`config.mk`:
```
export PLATFORM = asap7
export DESIGN_NAME = tt_capture
export DESIGN_NICKNAME = d
export VERILOG_FILES = /design/src/rtl/tt_capture_pkg.sv /design/src/rtl/tt_capture_idx.sv /design/src/rtl/tt_capture.sv
export SDC_FILE = /design/constraint.sdc
export NUM_CORES = 1
export LEC_CHECK = 0
export BUFFER_PORTS_ARGS = -buffer_cell BUFx4_ASAP7_75t_R
export CAP_MARGIN = 20
export CORE_UTILIZATION = 36
export CORNER = BC
export DETAILED_ROUTE_END_ITERATION = 8
export GPL_ROUTABILITY_DRIVEN = 0
export MAX_ROUTING_LAYER = M5
export SKIP_LAST_GASP = 1
export SYNTH_ARGS = -nofsm -noshare
export SYNTH_HDL_FRONTEND = slang
export SYNTH_HIERARCHICAL = 1
export SYNTH_MINIMUM_KEEP_SIZE = 0
export SYNTH_SLANG_ARGS = --single-unit
```
`constraint.sdc`:
```
# times in ps, capacitances in fF
create_clock -name i_clk -period 510 [get_ports i_clk]
set_input_delay 0 -clock i_clk [delete_from_list [all_inputs] [get_ports i_clk]]
set_output_delay 0 -clock i_clk [all_outputs]
set_load 2 [all_outputs]
```
`src/rtl/tt_capture_pkg.sv`:
```
// -----------------------------------------------------------------------------
// tt_capture_pkg
// Shared definitions for the tt_capture truth-table sweeper:
//   state_e    - sweep FSM states
//   SETTLE_CW  - width of the settle counter (SETTLE range 0..15)
//   TT_W()     - packed truth-table width for a given input/output count
// -----------------------------------------------------------------------------
package tt_capture_pkg;

  typedef enum logic [1:0] {
    ST_IDLE   = 2'd0,
    ST_DRIVE  = 2'd1,
    ST_SAMPLE = 2'd2,
    ST_OUT    = 2'd3
  } state_e;

  localparam int SETTLE_CW = 4;

  // One bit per (output, input vector) pair.
  function automatic int TT_W(input int n_in, input int n_out);
    return n_out * (1 << n_in);
  endfunction

endpackage

```
`src/rtl/tt_capture_idx.sv`:
```
// -----------------------------------------------------------------------------
// tt_capture_idx
// Input-vector index counter plus settle-cycle counter for tt_capture.
// Ports:
//   i_clk, i_rst     clock, asynchronous active-high reset
//   i_clr            accepted start: both counters back to zero
//   i_cnt_en         DRIVE cycle: advance the settle counter
//   i_adv            SAMPLE of a non-terminal vector: step to the next index
//   o_idx            current index (N_IN+1 bits, never wraps)
//   o_x_nxt          low N_IN bits of the index after this edge
//   o_settle_done    settle counter is on the last DRIVE cycle
//   o_last           current index is the final input vector
// -----------------------------------------------------------------------------
module tt_capture_idx
  import tt_capture_pkg::*;
#(
  parameter int N_IN   = 3,
  parameter int SETTLE = 1
) (
  input  logic            i_clk,
  input  logic            i_rst,
  input  logic            i_clr,
  input  logic            i_cnt_en,
  input  logic            i_adv,
  output logic [N_IN:0]   o_idx,
  output logic [N_IN-1:0] o_x_nxt,
  output logic            o_settle_done,
  output logic            o_last
);

  localparam int IW = N_IN + 1;
  // SETTLE=0 never enters DRIVE, so the value used there is irrelevant.
  localparam logic [SETTLE_CW-1:0] SETTLE_LAST =
    (SETTLE > 0) ? SETTLE_CW'(SETTLE - 1) : {SETTLE_CW{1'b0}};
  localparam logic [IW-1:0] IDX_LAST = IW'((1 << N_IN) - 1);

  logic [IW-1:0]        r_idx;
  logic [IW-1:0]        w_idx_nxt;
  logic [SETTLE_CW-1:0] r_cnt;
  logic [SETTLE_CW-1:0] w_cnt_nxt;
  logic                 w_settle_done;

  assign w_settle_done = (r_cnt == SETTLE_LAST);

  // Next index / settle count.
  always_comb begin
    w_idx_nxt = r_idx;
    w_cnt_nxt = r_cnt;
    if (i_clr) begin
      w_idx_nxt = {IW{1'b0}};
      w_cnt_nxt = {SETTLE_CW{1'b0}};
    end else if (i_adv) begin
      w_idx_nxt = r_idx + IW'(1);
      w_cnt_nxt = {SETTLE_CW{1'b0}};
    end else if (i_cnt_en) begin
      if (w_settle_done) begin
        w_cnt_nxt = {SETTLE_CW{1'b0}};
      end else begin
        w_cnt_nxt = r_cnt + SETTLE_CW'(1);
      end
    end else begin
      w_idx_nxt = r_idx;
    end
  end

  // Counter registers.
  always_ff @(posedge i_clk or posedge i_rst) begin
    if (i_rst) begin
      r_idx <= {IW{1'b0}};
      r_cnt <= {SETTLE_CW{1'b0}};
    end else begin
      r_idx <= w_idx_nxt;
      r_cnt <= w_cnt_nxt;
    end
  end

  assign o_idx         = r_idx;
  assign o_x_nxt       = w_idx_nxt[N_IN-1:0];
  assign o_settle_done = w_settle_done;
  assign o_last        = (r_idx == IDX_LAST);

endmodule

```
`src/rtl/tt_capture.sv`:
```
// -----------------------------------------------------------------------------
// tt_capture
// Exhaustive stimulus driver / response collector for a combinational circuit.
// Walks every input vector on o_x, waits SETTLE cycles, samples i_f and builds
// the packed truth table o_tt (bit o*2^N_IN + i = f[o] at x == i), then offers
// it on a valid/ready handshake.
// Ports:
//   i_clk, i_rst     clock, asynchronous active-high reset
//   i_start          sweep request, honoured only in IDLE
//   o_x   / i_f      circuit stimulus / response
//   o_busy           sweep in progress
//   o_tt_valid       table available, held until i_tt_ready
//   o_tt             packed table, held until the next accepted start
// Optional macro TT_CAPTURE_CHECK_EN adds:
//   i_tt_exp         expected table
//   o_mismatch       per-output slice mismatch, valid while o_tt_valid
// -----------------------------------------------------------------------------
module tt_capture
  import tt_capture_pkg::*;
#(
  parameter int N_IN   = 3,
  parameter int N_OUT  = 2,
  parameter int SETTLE = 1
) (
  input  logic                          i_clk,
  input  logic                          i_rst,
  input  logic                          i_start,
  output logic [N_IN-1:0]               o_x,
  input  logic [N_OUT-1:0]              i_f,
  output logic                          o_busy,
  output logic                          o_tt_valid,
  input  logic                          i_tt_ready,
  output logic [TT_W(N_IN,N_OUT)-1:0]   o_tt
`ifdef TT_CAPTURE_CHECK_EN
  ,
  input  logic [TT_W(N_IN,N_OUT)-1:0]   i_tt_exp,
  output logic [N_OUT-1:0]              o_mismatch
`endif
);

  localparam int DEPTH = 1 << N_IN;
  localparam int TTW   = TT_W(N_IN, N_OUT);
  localparam int IW    = N_IN + 1;

  state_e            r_state;
  state_e            w_state_nxt;
  logic              w_clr;
  logic              w_cnt_en;
  logic              w_adv;
  logic              w_sample;
  logic [IW-1:0]     w_idx;
  logic [N_IN-1:0]   w_x_nxt;
  logic              w_settle_done;
  logic              w_last;
  logic [TTW-1:0]    r_tt;
  logic [TTW-1:0]    w_tt_nxt;
  logic [N_IN-1:0]   r_x;
  logic              r_busy;
  logic              r_valid;

  tt_capture_idx #(
    .N_IN   (N_IN),
    .SETTLE (SETTLE)
  ) u_idx (
    .i_clk         (i_clk),
    .i_rst         (i_rst),
    .i_clr         (w_clr),
    .i_cnt_en      (w_cnt_en),
    .i_adv         (w_adv),
    .o_idx         (w_idx),
    .o_x_nxt       (w_x_nxt),
    .o_settle_done (w_settle_done),
    .o_last        (w_last)
  );

  // Sweep FSM next-state and counter controls.
  always_comb begin
    w_state_nxt = r_state;
    w_clr       = 1'b0;
    w_cnt_en    = 1'b0;
    w_adv       = 1'b0;
    w_sample    = 1'b0;
    case (r_state)
      ST_IDLE: begin
        if (i_start) begin
          w_clr       = 1'b1;
          w_state_nxt = (SETTLE == 0) ? ST_SAMPLE : ST_DRIVE;
        end else begin
          w_state_nxt = ST_IDLE;
        end
      end
      ST_DRIVE: begin
        w_cnt_en = 1'b1;
        if (w_settle_done) begin
          w_state_nxt = ST_SAMPLE;
        end else begin
          w_state_nxt = ST_DRIVE;
        end
      end
      ST_SAMPLE: begin
        w_sample = 1'b1;
        // Terminal check happens before increment so idx never wraps.
        if (w_last) begin
          w_state_nxt = ST_OUT;
        end else begin
          w_adv       = 1'b1;
          w_state_nxt = (SETTLE == 0) ? ST_SAMPLE : ST_DRIVE;
        end
      end
      ST_OUT: begin
        // i_start is deliberately ignored here, even alongside i_tt_ready.
        if (i_tt_ready) begin
          w_state_nxt = ST_IDLE;
        end else begin
          w_state_nxt = ST_OUT;
        end
      end
      default: begin
        w_state_nxt = ST_IDLE;
      end
    endcase
  end

  // Next truth table: clear on start, write column idx of every output on sample.
  always_comb begin
    w_tt_nxt = r_tt;
    if (w_clr) begin
      w_tt_nxt = {TTW{1'b0}};
    end else if (w_sample) begin
      for (int o = 0; o < N_OUT; o++) begin
        for (int i = 0; i < DEPTH; i++) begin
          if (w_idx == IW'(i)) begin
            w_tt_nxt[o*DEPTH + i] = i_f[o];
          end else begin
            w_tt_nxt[o*DEPTH + i] = r_tt[o*DEPTH + i];
          end
        end
      end
    end else begin
      w_tt_nxt = r_tt;
    end
  end

  // State, table and registered outputs (decoded from the next state).
  always_ff @(posedge i_clk or posedge i_rst) begin
    if (i_rst) begin
      r_state <= ST_IDLE;
      r_tt    <= {TTW{1'b0}};
      r_x     <= {N_IN{1'b0}};
      r_busy  <= 1'b0;
      r_valid <= 1'b0;
    end else begin
      r_state <= w_state_nxt;
      r_tt    <= w_tt_nxt;
      r_busy  <= (w_state_nxt == ST_DRIVE) || (w_state_nxt == ST_SAMPLE);
      r_valid <= (w_state_nxt == ST_OUT);
      if ((w_state_nxt == ST_DRIVE) || (w_state_nxt == ST_SAMPLE)) begin
        r_x <= w_x_nxt;
      end else begin
        r_x <= {N_IN{1'b0}};
      end
    end
  end

  assign o_x        = r_x;
  assign o_busy     = r_busy;
  assign o_tt_valid = r_valid;
  assign o_tt       = r_tt;

`ifdef TT_CAPTURE_CHECK_EN
  logic [N_OUT-1:0] r_mismatch;

  // Per-output compare captured on entry to OUT (uses the table being written
  // at that same edge), held through OUT, zero elsewhere.
  always_ff @(posedge i_clk or posedge i_rst) begin
    if (i_rst) begin
      r_mismatch <= {N_OUT{1'b0}};
    end else if ((w_state_nxt == ST_OUT) && (r_state != ST_OUT)) begin
      for (int o = 0; o < N_OUT; o++) begin
        r_mismatch[o] <= (w_tt_nxt[o*DEPTH +: DEPTH] != i_tt_exp[o*DEPTH +: DEPTH]);
      end
    end else if (w_state_nxt == ST_OUT) begin
      r_mismatch <= r_mismatch;
    end else begin
      r_mismatch <= {N_OUT{1'b0}};
    end
  end

  assign o_mismatch = r_mismatch;
`endif

endmodule

```
## After elaboration in Yosys (flattened, before gate mapping)

Cells that the tools add are included.

| storage, ports and cells | value |
|---|---|
| input port bits | 6 |
| bits in registers | 31 |

| operators by class | value |
|---|---|
| eq/ne operators | 13 |
| add/sub/neg operators | 2 |
| reduce and logical (&&, ||, !) cells | 23 |
| multiplexer cells | 36 |

Operators with widths:

| kind | count |
|---|---|
| 16-bit two-way mux | 2 |
| 4-bit two-way mux | 6 |
| 1-bit two-way mux | 23 |
| 2-bit nonzero test | 10 |
| 4-bit by 3-bit equality test with 1-bit output, second input constant | 4 |
| 2-bit AND reduction | 8 |
| 4-bit by 1-bit adder with 4-bit output, second input constant | 2 |
| 2-bit equality test, second input constant | 4 |
| 4-bit by 2-bit equality test with 1-bit output, second input constant | 2 |
| 4-bit logical NOT | 2 |
| 2-bit one-hot mux with 4 select lines | 1 |
| 2-bit two-way mux | 3 |
| 2-bit by 1-bit equality test with 1-bit output, second input constant | 2 |
| 4-bit by 1-bit equality test with 1-bit output, second input constant | 1 |
| 3-bit two-way mux | 1 |
| 3-bit nonzero test | 1 |
| 2-bit logical NOT | 1 |
| 1-bit logical OR | 1 |

## Logic depth before layout (Yosys ltp)

Gate-level depths: netlist of run 1.

| logic depth | value |
|---|---|
| word-level depth | 6 |
| mapped depth | 9 |
| mapped depth without buffers | 8 |

## By module

The synthesis of run 1 kept the hierarchy.

Modules (own cells, without submodules):

| module | cells an instance | area an instance (µm²) | instances | sequential area each (µm²) |
|---|---|---|---|---|
| tt_capture | 133 | 18.108 | 1 | 8.719 |
| tt_capture_idx | 49 | 6.751 | 1 | 3.033 |

## Worst setup path before layout of run 1

No wires, ideal clock.

| timing path | value |
|---|---|
| path kind | flip-flop to flip-flop |
| start point | register u_idx.r_idx[2], in the netlist u_idx/o_idx[2] |
| end point | register r_x[2], in the netlist o_x[2] |
| setup time | 14.9 ps |
| path buffers | 1 |
| period minus slack after synthesis | 206.5 ps |
| arrival | 191.6 ps |
| path slack | 303.5 ps |
| stages on the path, launching flop included | 10 |
| required time | 495.1 ps |
| path through | DFFASRHQNx1 -> INVx1 -> AND3x1 -> INVx1 -> AND3x1 -> INVx1 -> OR3x1 -> AND3x1 -> BUFx2 -> AND3x1 |

| between the ends | value |
|---|---|
| longest elaborated chain between the ends | 6 |
| elaborated cells on any way between the ends | 12 |
| classes of those cells | add/sub (1); eq/ne (3); mux (7); reduce/logical (1) |

Ends and longest elaborated chain:

| element | line | source |
|---|---|---|
| from (decl) | tt_capture_idx.sv:37 | `logic [IW-1:0] r_idx;` |
| from (signal assigned) | tt_capture_idx.sv:69 | `r_idx <= {IW{1'b0}};` |
| from (signal assigned) | tt_capture_idx.sv:72 | `r_idx <= w_idx_nxt;` |
| 4-bit by 3-bit equality test with 1-bit output | tt_capture_idx.sv:80 | `assign o_last = (r_idx == IDX_LAST);` |
| via w_last | tt_capture.sv:54 | `logic w_last;` |
| 1-bit two-way mux | tt_capture.sv:103 | `if (w_last) begin` |
| 1-bit two-way mux | tt_capture.sv:83 | `case (r_state)` |
| via w_adv | tt_capture.sv:49 | `logic w_adv;` |
| 4-bit two-way mux | tt_capture_idx.sv:52 | `end else if (i_adv) begin` |
| 4-bit two-way mux | tt_capture_idx.sv:49 | `if (i_clr) begin` |
| via u_idx.w_idx_nxt[2] | tt_capture_idx.sv:38 | `logic [IW-1:0] w_idx_nxt;` |
| 3-bit two-way mux | tt_capture.sv:157 | `if ((w_state_nxt == ST_DRIVE) \|\| (w_state_nxt == ST_SAMPLE)) begin` |
| to (signal assigned) | tt_capture.sv:149 | `r_x <= {N_IN{1'b0}};` |
| to (signal assigned) | tt_capture.sv:158 | `r_x <= w_x_nxt;` |
| to (signal assigned) | tt_capture.sv:160 | `r_x <= {N_IN{1'b0}};` |
| to (decl) | tt_capture.sv:57 | `logic [N_IN-1:0] r_x;` |

The timed path passes the listed nets, and every way through them passes these cells. The select of a mux whose other input is x is not followed.
A chain may end at the register's enable or synchronous reset.

## Worst setup path in the final report of run 1

| timing path | value |
|---|---|
| start point | register r_state[0] |
| end point | register r_x[1], in the netlist o_x[1] |

| between the ends | value |
|---|---|
| longest elaborated chain between the ends | 5 |
| elaborated cells on any way between the ends | 13 |
| classes of those cells | eq/ne (5); mux (6); reduce/logical (2) |

Ends and longest elaborated chain:

| element | line | source |
|---|---|---|
| from (decl) | tt_capture.sv:45 | `state_e r_state;` |
| from (signal assigned) | tt_capture.sv:153 | `r_state <= w_state_nxt;` |
| 2-bit equality test | tt_capture.sv:83 |  |
| 1-bit two-way mux | tt_capture.sv:83 |  |
| 4-bit two-way mux | tt_capture_idx.sv:52 |  |
| 4-bit two-way mux (*) | tt_capture_idx.sv:49 |  |
| via w_x_nxt[1] | tt_capture.sv:52 | `logic [N_IN-1:0] w_x_nxt;` |
| 3-bit two-way mux (*) | tt_capture.sv:157 |  |

The timed path passes the listed nets; every way through them passes the cells marked *. The select of a mux whose other input is x is not followed.

==> results of run 1 <==
per-layer routing:
layer  vias to the layer above  share of wire
M1                         677              -
M6                           0              0
M3                          56           0.50
M7                           -              0
M4                          21          0.048
M5                           0          0.031
M2                         912           0.42
critical path, delay by kind of cell (launching register included):
family                 cells  cell delay, ps
and+or+nand+nor            2              90
DFF                        1              68
AOI/OAI and AO/OA          1              41
buffers and inverters      1              34
how the worst max path moves through the flow:
stage | to | slack, ps
floorplan | o_x[2]$_DFF_PP0_ | 304
global placement | o_x[1]$_DFF_PP0_ | 280
detailed placement | o_x[1]$_DFF_PP0_ | 275
CTS | o_x[1]$_DFF_PP0_ | 271
global route | o_x[1]$_DFF_PP0_ | 264
finish | o_x[1]$_DFF_PP0_ | 274
through the flow:
| stage | cell area [um2] | util | setup slack (ps) |
|---|---|---|---|
| CTS | 31.1 | 0.465 | 271 |
| detailed placement | 29.7 | 0.443 | 275 |
| global placement | 29.7 | 0.443 | 280 |
| finish | 31.1 | 0.465 | 274 |
| global route | 31.1 | 0.465 | 264 |
| floorplan | 26.1 | - | 304 |
cells by family (layout without fill, tap and decap cells):
group / after synthesis / after routing
DFF: 31 / 31
other: 2 / 31
buffers and inverters: 46 / 81
xor gates and xnor gates: 1 / 1
and+or+nand+nor: 73 / 73
AOI/OAI and AO/OA: 29 / 29
cells in the final DEF, fill, tap and decap left out, drive strengths merged, types with 2 or more instances in the layout:
cell type	synthesis	final
INV	39	40
AOI21	3	3
AND4	5	5
AND3	23	23
AND5	2	2
AO21	18	18
AO31	2	2
OR3	5	5
OA21	2	2
AND2	6	6
OA211	3	3
TIEHI	2	31
OR2	4	4
NAND2	7	7
NOR2	17	17
BUF	7	41
DFFASRHQN	31	31
layout make-up:
cell class,count,area share
Sequential cell,31,0.378
Timing Repair Buffer,34,0.104
Inverter,39,0.0572
Tap cell,60,0.0563
Clock inverter,1,0.00234
Clock buffer,7,0.0248
Tie cell,31,0.0436
Multi-Input combinational cell,103,0.334
flip-flops by register name, indices dropped and copies added, names as in the netlist:
signal,cells
o_tt,16
u_idx/o_idx,4
u_idx/r_cnt,4
o_x,3
r_state,2
o_busy,1
o_tt_valid,1
where the power goes:
part / internal, uW / switching [uW]
clock: 36.2 / 33.0
sequential: 93.6 / 20.8
combinational: 63.5 / 65.1
total: 193 / 119
==> impl_metrics.py, run 1 <==
metrics = {
    "clocking": {
        "clockBufferDepth": 2,
        "cts_tree": "built",
        "cts_sinks": 31,
        "htreeDepth": 2,
        "clk_latency_ps": 37,
        "cts-buffers-inserted": 5,
        "postCtsSetupRepairBufs": 0,
        "postCtsHoldBufs": 8,
        "root_buffer": "BUFx2",
        "path_clk_slew_ps": 22,
        "cts_resized": 0,
    },
    "synth": {
        "ys_seq_elements": 31,
        "synth_flop_cell": "DFFASRHQNx1",
        "synth_xor_area_frac": 0.00645,
        "synth.distinct_cells": 33,
        "yosys-top-cells-count": "37 x INVx1, 31 x DFFASRHQNx1, 22 x AND3x1",
        "yosys.area_share.simple": 0.281,
        "synth_area_leaders": "DFFASRHQNx1 47%, AND3x1 7.7%, INVx1 6.5%, NOR2x1 6.0%, AO21x2 4.9%",
        "syn_area_per_cell_um2": 0.137,
        "yosysSeqAreaShare": 0.473,
        "synth_top_area_frac": 0.473,
        "synth_cells": 182,
        "yosysMostFrequentCell": "INVx1",
        "ys_async_sr_fraction": 1.00,
        "syn_area_um2": 24.9,
        "synth_comb_area_leader": "simple AND/OR/NAND/NOR gates",
        "ys_warn_count": 33,
        "synth-adder-area-share": 0,
        "synth_top_area_cell": "DFFASRHQNx1",
        "synth_compound_area_frac": 0.130,
    },
    "global_routing": {
        "grt_pass1_vias": 1602,
        "gr-usage-all-layers": 0.0656,
        "use_m3": 0.101,
        "m4_usage": 0.0195,
        "grt_start_max_net_pins": 24,
        "grt_pass1_wl_um": 699,
        "grt-busiest-layer": "M2",
        "m2_usage": 0.108,
        "grt-ovfl-total": 0,
    },
    "critical_path": {
        "path_cells": "AND3x1, INVx1, OA211x2, AND3x1",
        "cp_slowest_stage_delay_ps": 78,
        "crit_arrival_ps": 271,
        "crit_path_start": "r_state[0]$_DFF_PP0_",
        "regToRegEndpoint": "o_x[1]$_DFF_PP0_",
        "rr_worst_depth": 4,
        "cpMaxStageDelayCell": "AND3x1",
        "setup.worst_path.class": "register to register",
        "cp_common_cell": "AND3x1",
        "worstSetupStartpointType": "register",
        "cp-end-kind": "register",
        "crit_required_ps": 545,
        "worst-path-max-fanout": 17,
        "rrSetupSlack_ps": 274,
        "reg2reg_from": "r_state[0]$_DFF_PP0_",
    },
    "drt": {
        "avgRoutedWirePerCell_um": 1.36,
        "antenna_left": 0,
        "dr.pass1.iters": 3,
        "drt_iter0_drc": 40,
        "wl_m4_um": 20,
        "via_count": 1666,
        "wl_um": 416,
        "wl_m3_um": 208,
        "avgViaCountPerCell": 5.44,
        "drc": 0,
        "m2_length_um": 174,
    },
    "sta": {
        "finalSetupViolations": 0,
        "timing.final.crit_share": 0.463,
        "hold_violations": 0,
        "fmax_mhz": 4240,
        "holdWs_ps": 3.40,
        "tns_ps": 0,
        "rsz0062_at_grt": "false",
        "relSlewSlack": 0.551,
        "worst_slew_pin_slew_ps": 144,
        "slew_violations": 0,
        "period_needed_ps": 236,
        "fin_skew_ps": 2.79,
    },
    "floorplan": {
        "die_x_um": 10.3,
        "boundaryPins": 27,
        "placeableCoreArea_um2": 66.9,
        "rows": 30,
        "start_util": 0.371,
        "die_h_um": 10.3,
        "die_area_um2": 106,
    },
    "placement": {
        "dpl.hpwl_um": 308,
        "dpl.cell_count": 290,
        "port_buffers": 26,
    },
    "cells_and_area": {
        "final_cells": 306,
        "num_antenna_cells": 0,
        "area_delta_synth_final_pct": 25.1,
        "multi_input_area_um2": 10.4,
        "fin_nets": 251,
        "seqCellArea_um2": 11.8,
        "nFillCells": 375,
        "final_layout_size_suffix_gt1_frac": 0.325,
    },
    "power_and_ir_drop": {
        "peakVddDrop_v": 0.00264,
        "power_density_nw_per_um2": 10000,
        "p_leak_uw": 0.0159,
        "power_uw": 312,
    },
    "worst_hold_path": {
        "min_path_type": "input port to asynchronous set/reset pin",
    },
    "outcome": {
        "status": "finished clean",
    },
    "flow_run": {
        "drv_cap": 0,
    },
}
No activity file was read; power rests on OpenSTA's default activity.
==> run 2: changes to the inputs <==
Clock period 510 ps to 200 ps, I/O delays scaled along.
==> impl_metrics.py, run 2 (synthesized netlist as in run 1, its figures left out) <==
metrics = {
    "clocking": {
        "path_clk_slew_ps": 22,
        "clockBufferDepth": 2,
        "postCtsSetupRepairBufs": 0,
        "cts_sinks": 31,
        "root_buffer": "BUFx2",
        "cts_tree": "built",
        "cts-buffers-inserted": 5,
        "clk_latency_ps": 37,
        "htreeDepth": 2,
    },
    "floorplan": {
        "start_util": 0.371,
        "die_x_um": 10.3,
        "die_area_um2": 106,
        "die_h_um": 10.3,
        "boundaryPins": 27,
        "rows": 30,
        "placeableCoreArea_um2": 66.9,
    },
    "cells_and_area": {
        "nFillCells": 391,
        "largest_reg_flops": 16,
        "final_layout_size_suffix_gt1_frac": 0.351,
        "num_antenna_cells": 0,
        "final_cell_mix": "35 x INVx1, 31 x DFFASRHQNx1, 31 x TIEHIx1",
        "layout_commonest_cell": "INVx1",
        "area_delta_synth_final_pct": 27.0,
        "utilization": 0.472,
        "seqCellArea_um2": 11.8,
        "multi_input_area_um2": 10.4,
        "fin_nets": 256,
    },
    "power_and_ir_drop": {
        "peakVddDrop_v": 0.00481,
        "power_density_nw_per_um2": 25600,
        "power_uw": 808,
        "p_leak_uw": 0.0164,
    },
    "drt": {
        "drt_iter0_drc": 27,
        "avgRoutedWirePerCell_um": 1.33,
        "via_count": 1702,
        "dr.pass1.iters": 3,
        "avgViaCountPerCell": 5.47,
        "wl_um": 415,
        "antenna_left": 0,
        "drc": 0,
    },
    "worst_hold_path": {
        "holdCritStartpoint": "i_f[0]",
        "min_path_type": "input port to register",
    },
    "critical_path": {
        "crit_arrival_ps": 217,
        "crit_required_ps": 226,
        "worst-path-max-fanout": 6,
        "crit_path_start": "u_idx/o_idx[1]$_DFF_PP0_",
        "cp-end-kind": "register",
        "reg2reg_from": "u_idx/o_idx[1]$_DFF_PP0_",
        "worstSetupStartpointType": "register",
        "setup.worst_path.class": "register to register",
    },
    "sta": {
        "holdWs_ps": 3.33,
        "tns_ps": 0,
        "slew_violations": 0,
        "fin_ws_ps": 9.09,
        "fmax_mhz": 5240,
        "period_needed_ps": 191,
        "rsz0062_at_grt": "false",
        "hold_violations": 0,
        "worst_slew_pin_slew_ps": 145,
        "fin_skew_ps": 3.02,
        "relSlewSlack": 0.546,
        "timing.final.crit_share": 0.955,
        "finalSetupViolations": 0,
    },
    "outcome": {
        "status": "finished clean",
    },
    "placement": {
        "port_buffers": 26,
        "post-place-ws_ps": 5.52,
        "dpl.hpwl_um": 319,
    },
    "flow_run": {
        "drv_cap": 0,
    },
    "global_routing": {
        "grt_pass1_wl_um": 694,
        "grt_pass1_vias": 1547,
        "gr-usage-all-layers": 0.0649,
        "grt-ovfl-total": 0,
        "grt_start_max_net_pins": 24,
    },
}
run 2: worst paths after layout:
| check | endpoint | slack [ps] | cells after the start |
|---|---|---|---|
| setup / recovery | o_x[2]$_DFF_PP0_ | 9 | 8 |
| hold / removal | o_tt[0]$_DFFE_PP0P_ | 3 | 3 |
| setup reg to reg | o_x[2]$_DFF_PP0_ | 9 | 8 |
| hold reg to reg | u_idx/r_cnt[2]$_DFFE_PP0P_ | 46 | 1 |
| max in group asynchronous | o_tt[3]$_DFFE_PP0P_ | 161 | 3 |
| min in group asynchronous | u_idx/o_idx[2]$_DFF_PP0_ | 5 | 5 |
run 2: final cells by class:
cell class	count	share of cell area
Tie cell	31	0.0429
Clock inverter	1	0.00231
Inverter	39	0.0572
Clock buffer	7	0.0245
Timing Repair Buffer	39	0.116
Multi-Input combinational cell	103	0.329
Sequential cell	31	0.372
Tap cell	60	0.0554
run 2: where the power goes:
| group | total (uW) | switching, uW | internal (uW) |
|---|---|---|---|
| sequential | 290 | 51.3 | 239 |
| clock | 174 | 82.1 | 92.2 |
| combinational | 344 | 170 | 173 |
| total | 808 | 304 | 504 |
run 2: per-layer routing:
layer,global-route usage,part of all wire,routed length [um],vias up
M1,-,-,-,687
M2,0.107,0.41,172,937
M3,0.102,0.50,208,57
M4,0.0180,0.051,21,21
M5,0.0156,0.029,12,0
M6,-,0,0,0
M7,-,0,0,-
run 2: metrics by stage:
step / std cells / instance area, um2
floorplan: 211 / 26.2
finish: 311 / 31.6
global route: 311 / 31.6
CTS: 311 / 31.6
detailed placement: 295 / 30.1
global placement: 295 / 30.1
run 2: critical path, stage by stage, from the launching register on:
cell         delay [ps]
DFFASRHQNx1          50
NOR2x1               15
AND3x1               21
INVx1                 9
AND3x2               20
INVx2                10
OR3x1                15
AND3x1               21
AND3x1               18
run 2: repair_timing:
action                     4_1_cts  5_1_grt
setup endpoints to repair        0        1
hold buffers                     8        0
resized for setup                0        1
hold endpoints to repair        26        0
==> run 3: changes to the inputs <==
Settings changed: BUFFER_PORTS_ARGS -buffer_cell BUFx4_ASAP7_75t_R to default, DONT_BUFFER_PORTS from default to 1.
==> impl_metrics.py, run 3 (synthesized netlist as in run 1, its figures left out) <==
metrics = {
    "cells_and_area": {
        "multi_input_area_um2": 10.4,
        "area_delta_synth_final_pct": 18.7,
        "nFillCells": 364,
        "largest_reg_flops": 16,
        "final_layout_size_suffix_gt1_frac": 0.300,
        "final_cell_mix": "35 x INVx1, 31 x DFFASRHQNx1, 31 x TIEHIx1",
        "num_antenna_cells": 0,
        "layout_commonest_cell": "INVx1",
        "seqCellArea_um2": 11.8,
        "fin_nets": 238,
    },
    "drt": {
        "via_count": 1627,
        "avgViaCountPerCell": 5.55,
        "dr.pass1.iters": 2,
        "antenna_left": 0,
        "avgRoutedWirePerCell_um": 1.43,
        "wl_m4_um": 31,
        "drc": 0,
        "wl_um": 418,
        "wl_m3_um": 209,
        "m2_length_um": 162,
        "drt_iter0_drc": 9,
    },
    "critical_path": {
        "cp_slowest_stage_delay_ps": 50,
        "cpMaxStageDelayCell": "DFFASRHQNx1",
        "worst-path-max-fanout": 6,
        "crit_arrival_ps": 217,
        "critical_path_buf_inv_count": 2,
        "path_cells": "NOR2x1, AND3x1, INVx1, AND3x2, INVx2, OR3x1, AND3x1, AND3x1",
        "cp.depth": 8,
        "cp-end-kind": "register",
        "worstSetupStartpointType": "register",
        "setup.worst_path.class": "register to register",
        "crit_required_ps": 226,
        "rr_worst_depth": 8,
        "rrSetupSlack_ps": 10,
        "critical-path-top-delay-family": "simple AND/OR/NAND/NOR gates",
        "cp_common_cell": "AND3x1",
    },
    "sta": {
        "worst_slew_pin_slew_ps": 142,
        "slew_violations": 0,
        "finalSetupViolations": 0,
        "fmax_mhz": 5260,
        "fin_skew_ps": 2.63,
        "tns_ps": 0,
        "rsz0062_at_grt": "false",
        "holdWs_ps": 1.48,
        "period_needed_ps": 190,
        "hold_violations": 0,
        "relSlewSlack": 0.555,
        "fin_ws_ps": 9.85,
        "timing.final.crit_share": 0.951,
    },
    "power_and_ir_drop": {
        "power_density_nw_per_um2": 26300,
        "peakVddDrop_v": 0.00532,
        "p_leak_uw": 0.0143,
        "power_uw": 777,
    },
    "worst_hold_path": {
        "min_path_type": "input port to register",
        "holdPathStages": 4,
    },
    "floorplan": {
        "die_area_um2": 106,
        "boundaryPins": 27,
        "placeableCoreArea_um2": 66.9,
        "start_util": 0.371,
        "die_x_um": 10.3,
        "die_h_um": 10.3,
        "rows": 30,
    },
    "clocking": {
        "cts_tree": "built",
        "path_clk_slew_ps": 22,
        "cts_sinks": 31,
        "htreeDepth": 2,
        "clk_latency_ps": 37,
        "clockBufferDepth": 2,
        "cts-buffers-inserted": 5,
        "root_buffer": "BUFx2",
    },
    "global_routing": {
        "grt-ovfl-total": 0,
        "grt_start_max_net_pins": 24,
        "grt_pass1_vias": 1591,
        "gr-usage-all-layers": 0.0665,
        "grt_pass1_wl_um": 709,
    },
    "placement": {
        "post-place-ws_ps": 7.87,
        "dpl.hpwl_um": 319,
        "port_buffers": 0,
    },
    "outcome": {
        "status": "finished clean",
    },
    "flow_run": {
        "drv_cap": 0,
    },
}
==> run 3: changes by cell type in the layout (fill, tap and decap cells not counted) <==
cell   delta
BUFx2     +9
BUFx4    -26
BUFx3     -1
==> run 3: cell type report <==
| class | count | share of cell area |
|---|---|---|
| clock buffer | 7 | 0.0262 |
| clock inverter | 1 | 0.00247 |
| inverter | 39 | 0.0613 |
| multi-input combinational | 103 | 0.352 |
| sequential | 31 | 0.398 |
| tap | 60 | 0.0593 |
| tie | 31 | 0.0460 |
| timing repair buffer | 21 | 0.0539 |
==> run 3: final timing paths <==
kind | end | startpoint
max | o_x[2]$_DFF_PP0_ | u_idx/o_idx[1]$_DFF_PP0_
min | o_tt_valid$_DFF_PP0_ | i_tt_ready
max reg2reg | o_x[2]$_DFF_PP0_ | u_idx/o_idx[1]$_DFF_PP0_
min reg2reg | u_idx/r_cnt[2]$_DFFE_PP0P_ | u_idx/r_cnt[2]$_DFFE_PP0P_
max in group asynchronous | o_tt[14]$_DFFE_PP0P_ | i_rst
min in group asynchronous | r_state[1]$_DFF_PP0_ | i_rst
==> run 3: timing repair <==
item	in CTS	in global routing
resized for setup	0	1
hold buffers	16	1
hold endpoints to repair	54	1
endpoints found under the setup margin	0	1
setup buffers	0	0
==> run 3: per-layer routing <==
layer | vias up | share of wire | GRT usage
M2 | 887 | 0.39 | 0.103
M6 | 0 | 0 | -
M1 | 651 | - | -
M3 | 66 | 0.50 | 0.108
M7 | - | 0 | -
M5 | 0 | 0.031 | 0.0167
M4 | 23 | 0.074 | 0.0206
==> run 3: report_power, final <==
group | total, uW | internal (uW) | switching, uW
logic | 310 | 143 | 167
registers | 291 | 239 | 52.0
clock network | 176 | 92.3 | 84.2
total | 777 | 474 | 303
==> run 3: through the flow <==
step                cell area (um2)  std cells  utilization
floorplan                      26.2        211            -
global placement               27.4        268        0.409
detailed placement             27.4        268        0.409
CTS                            29.4        292        0.439
global route                   29.5        293        0.441
finish                         29.5        293        0.441
==> run 3: worst reg2reg max path, stage by stage (launching register included) <==
cell         delay (ps)
DFFASRHQNx1          50
NOR2x1               15
AND3x1               22
INVx1                 9
AND3x2               20
INVx2                11
OR3x1                14
AND3x1               20
AND3x1               18
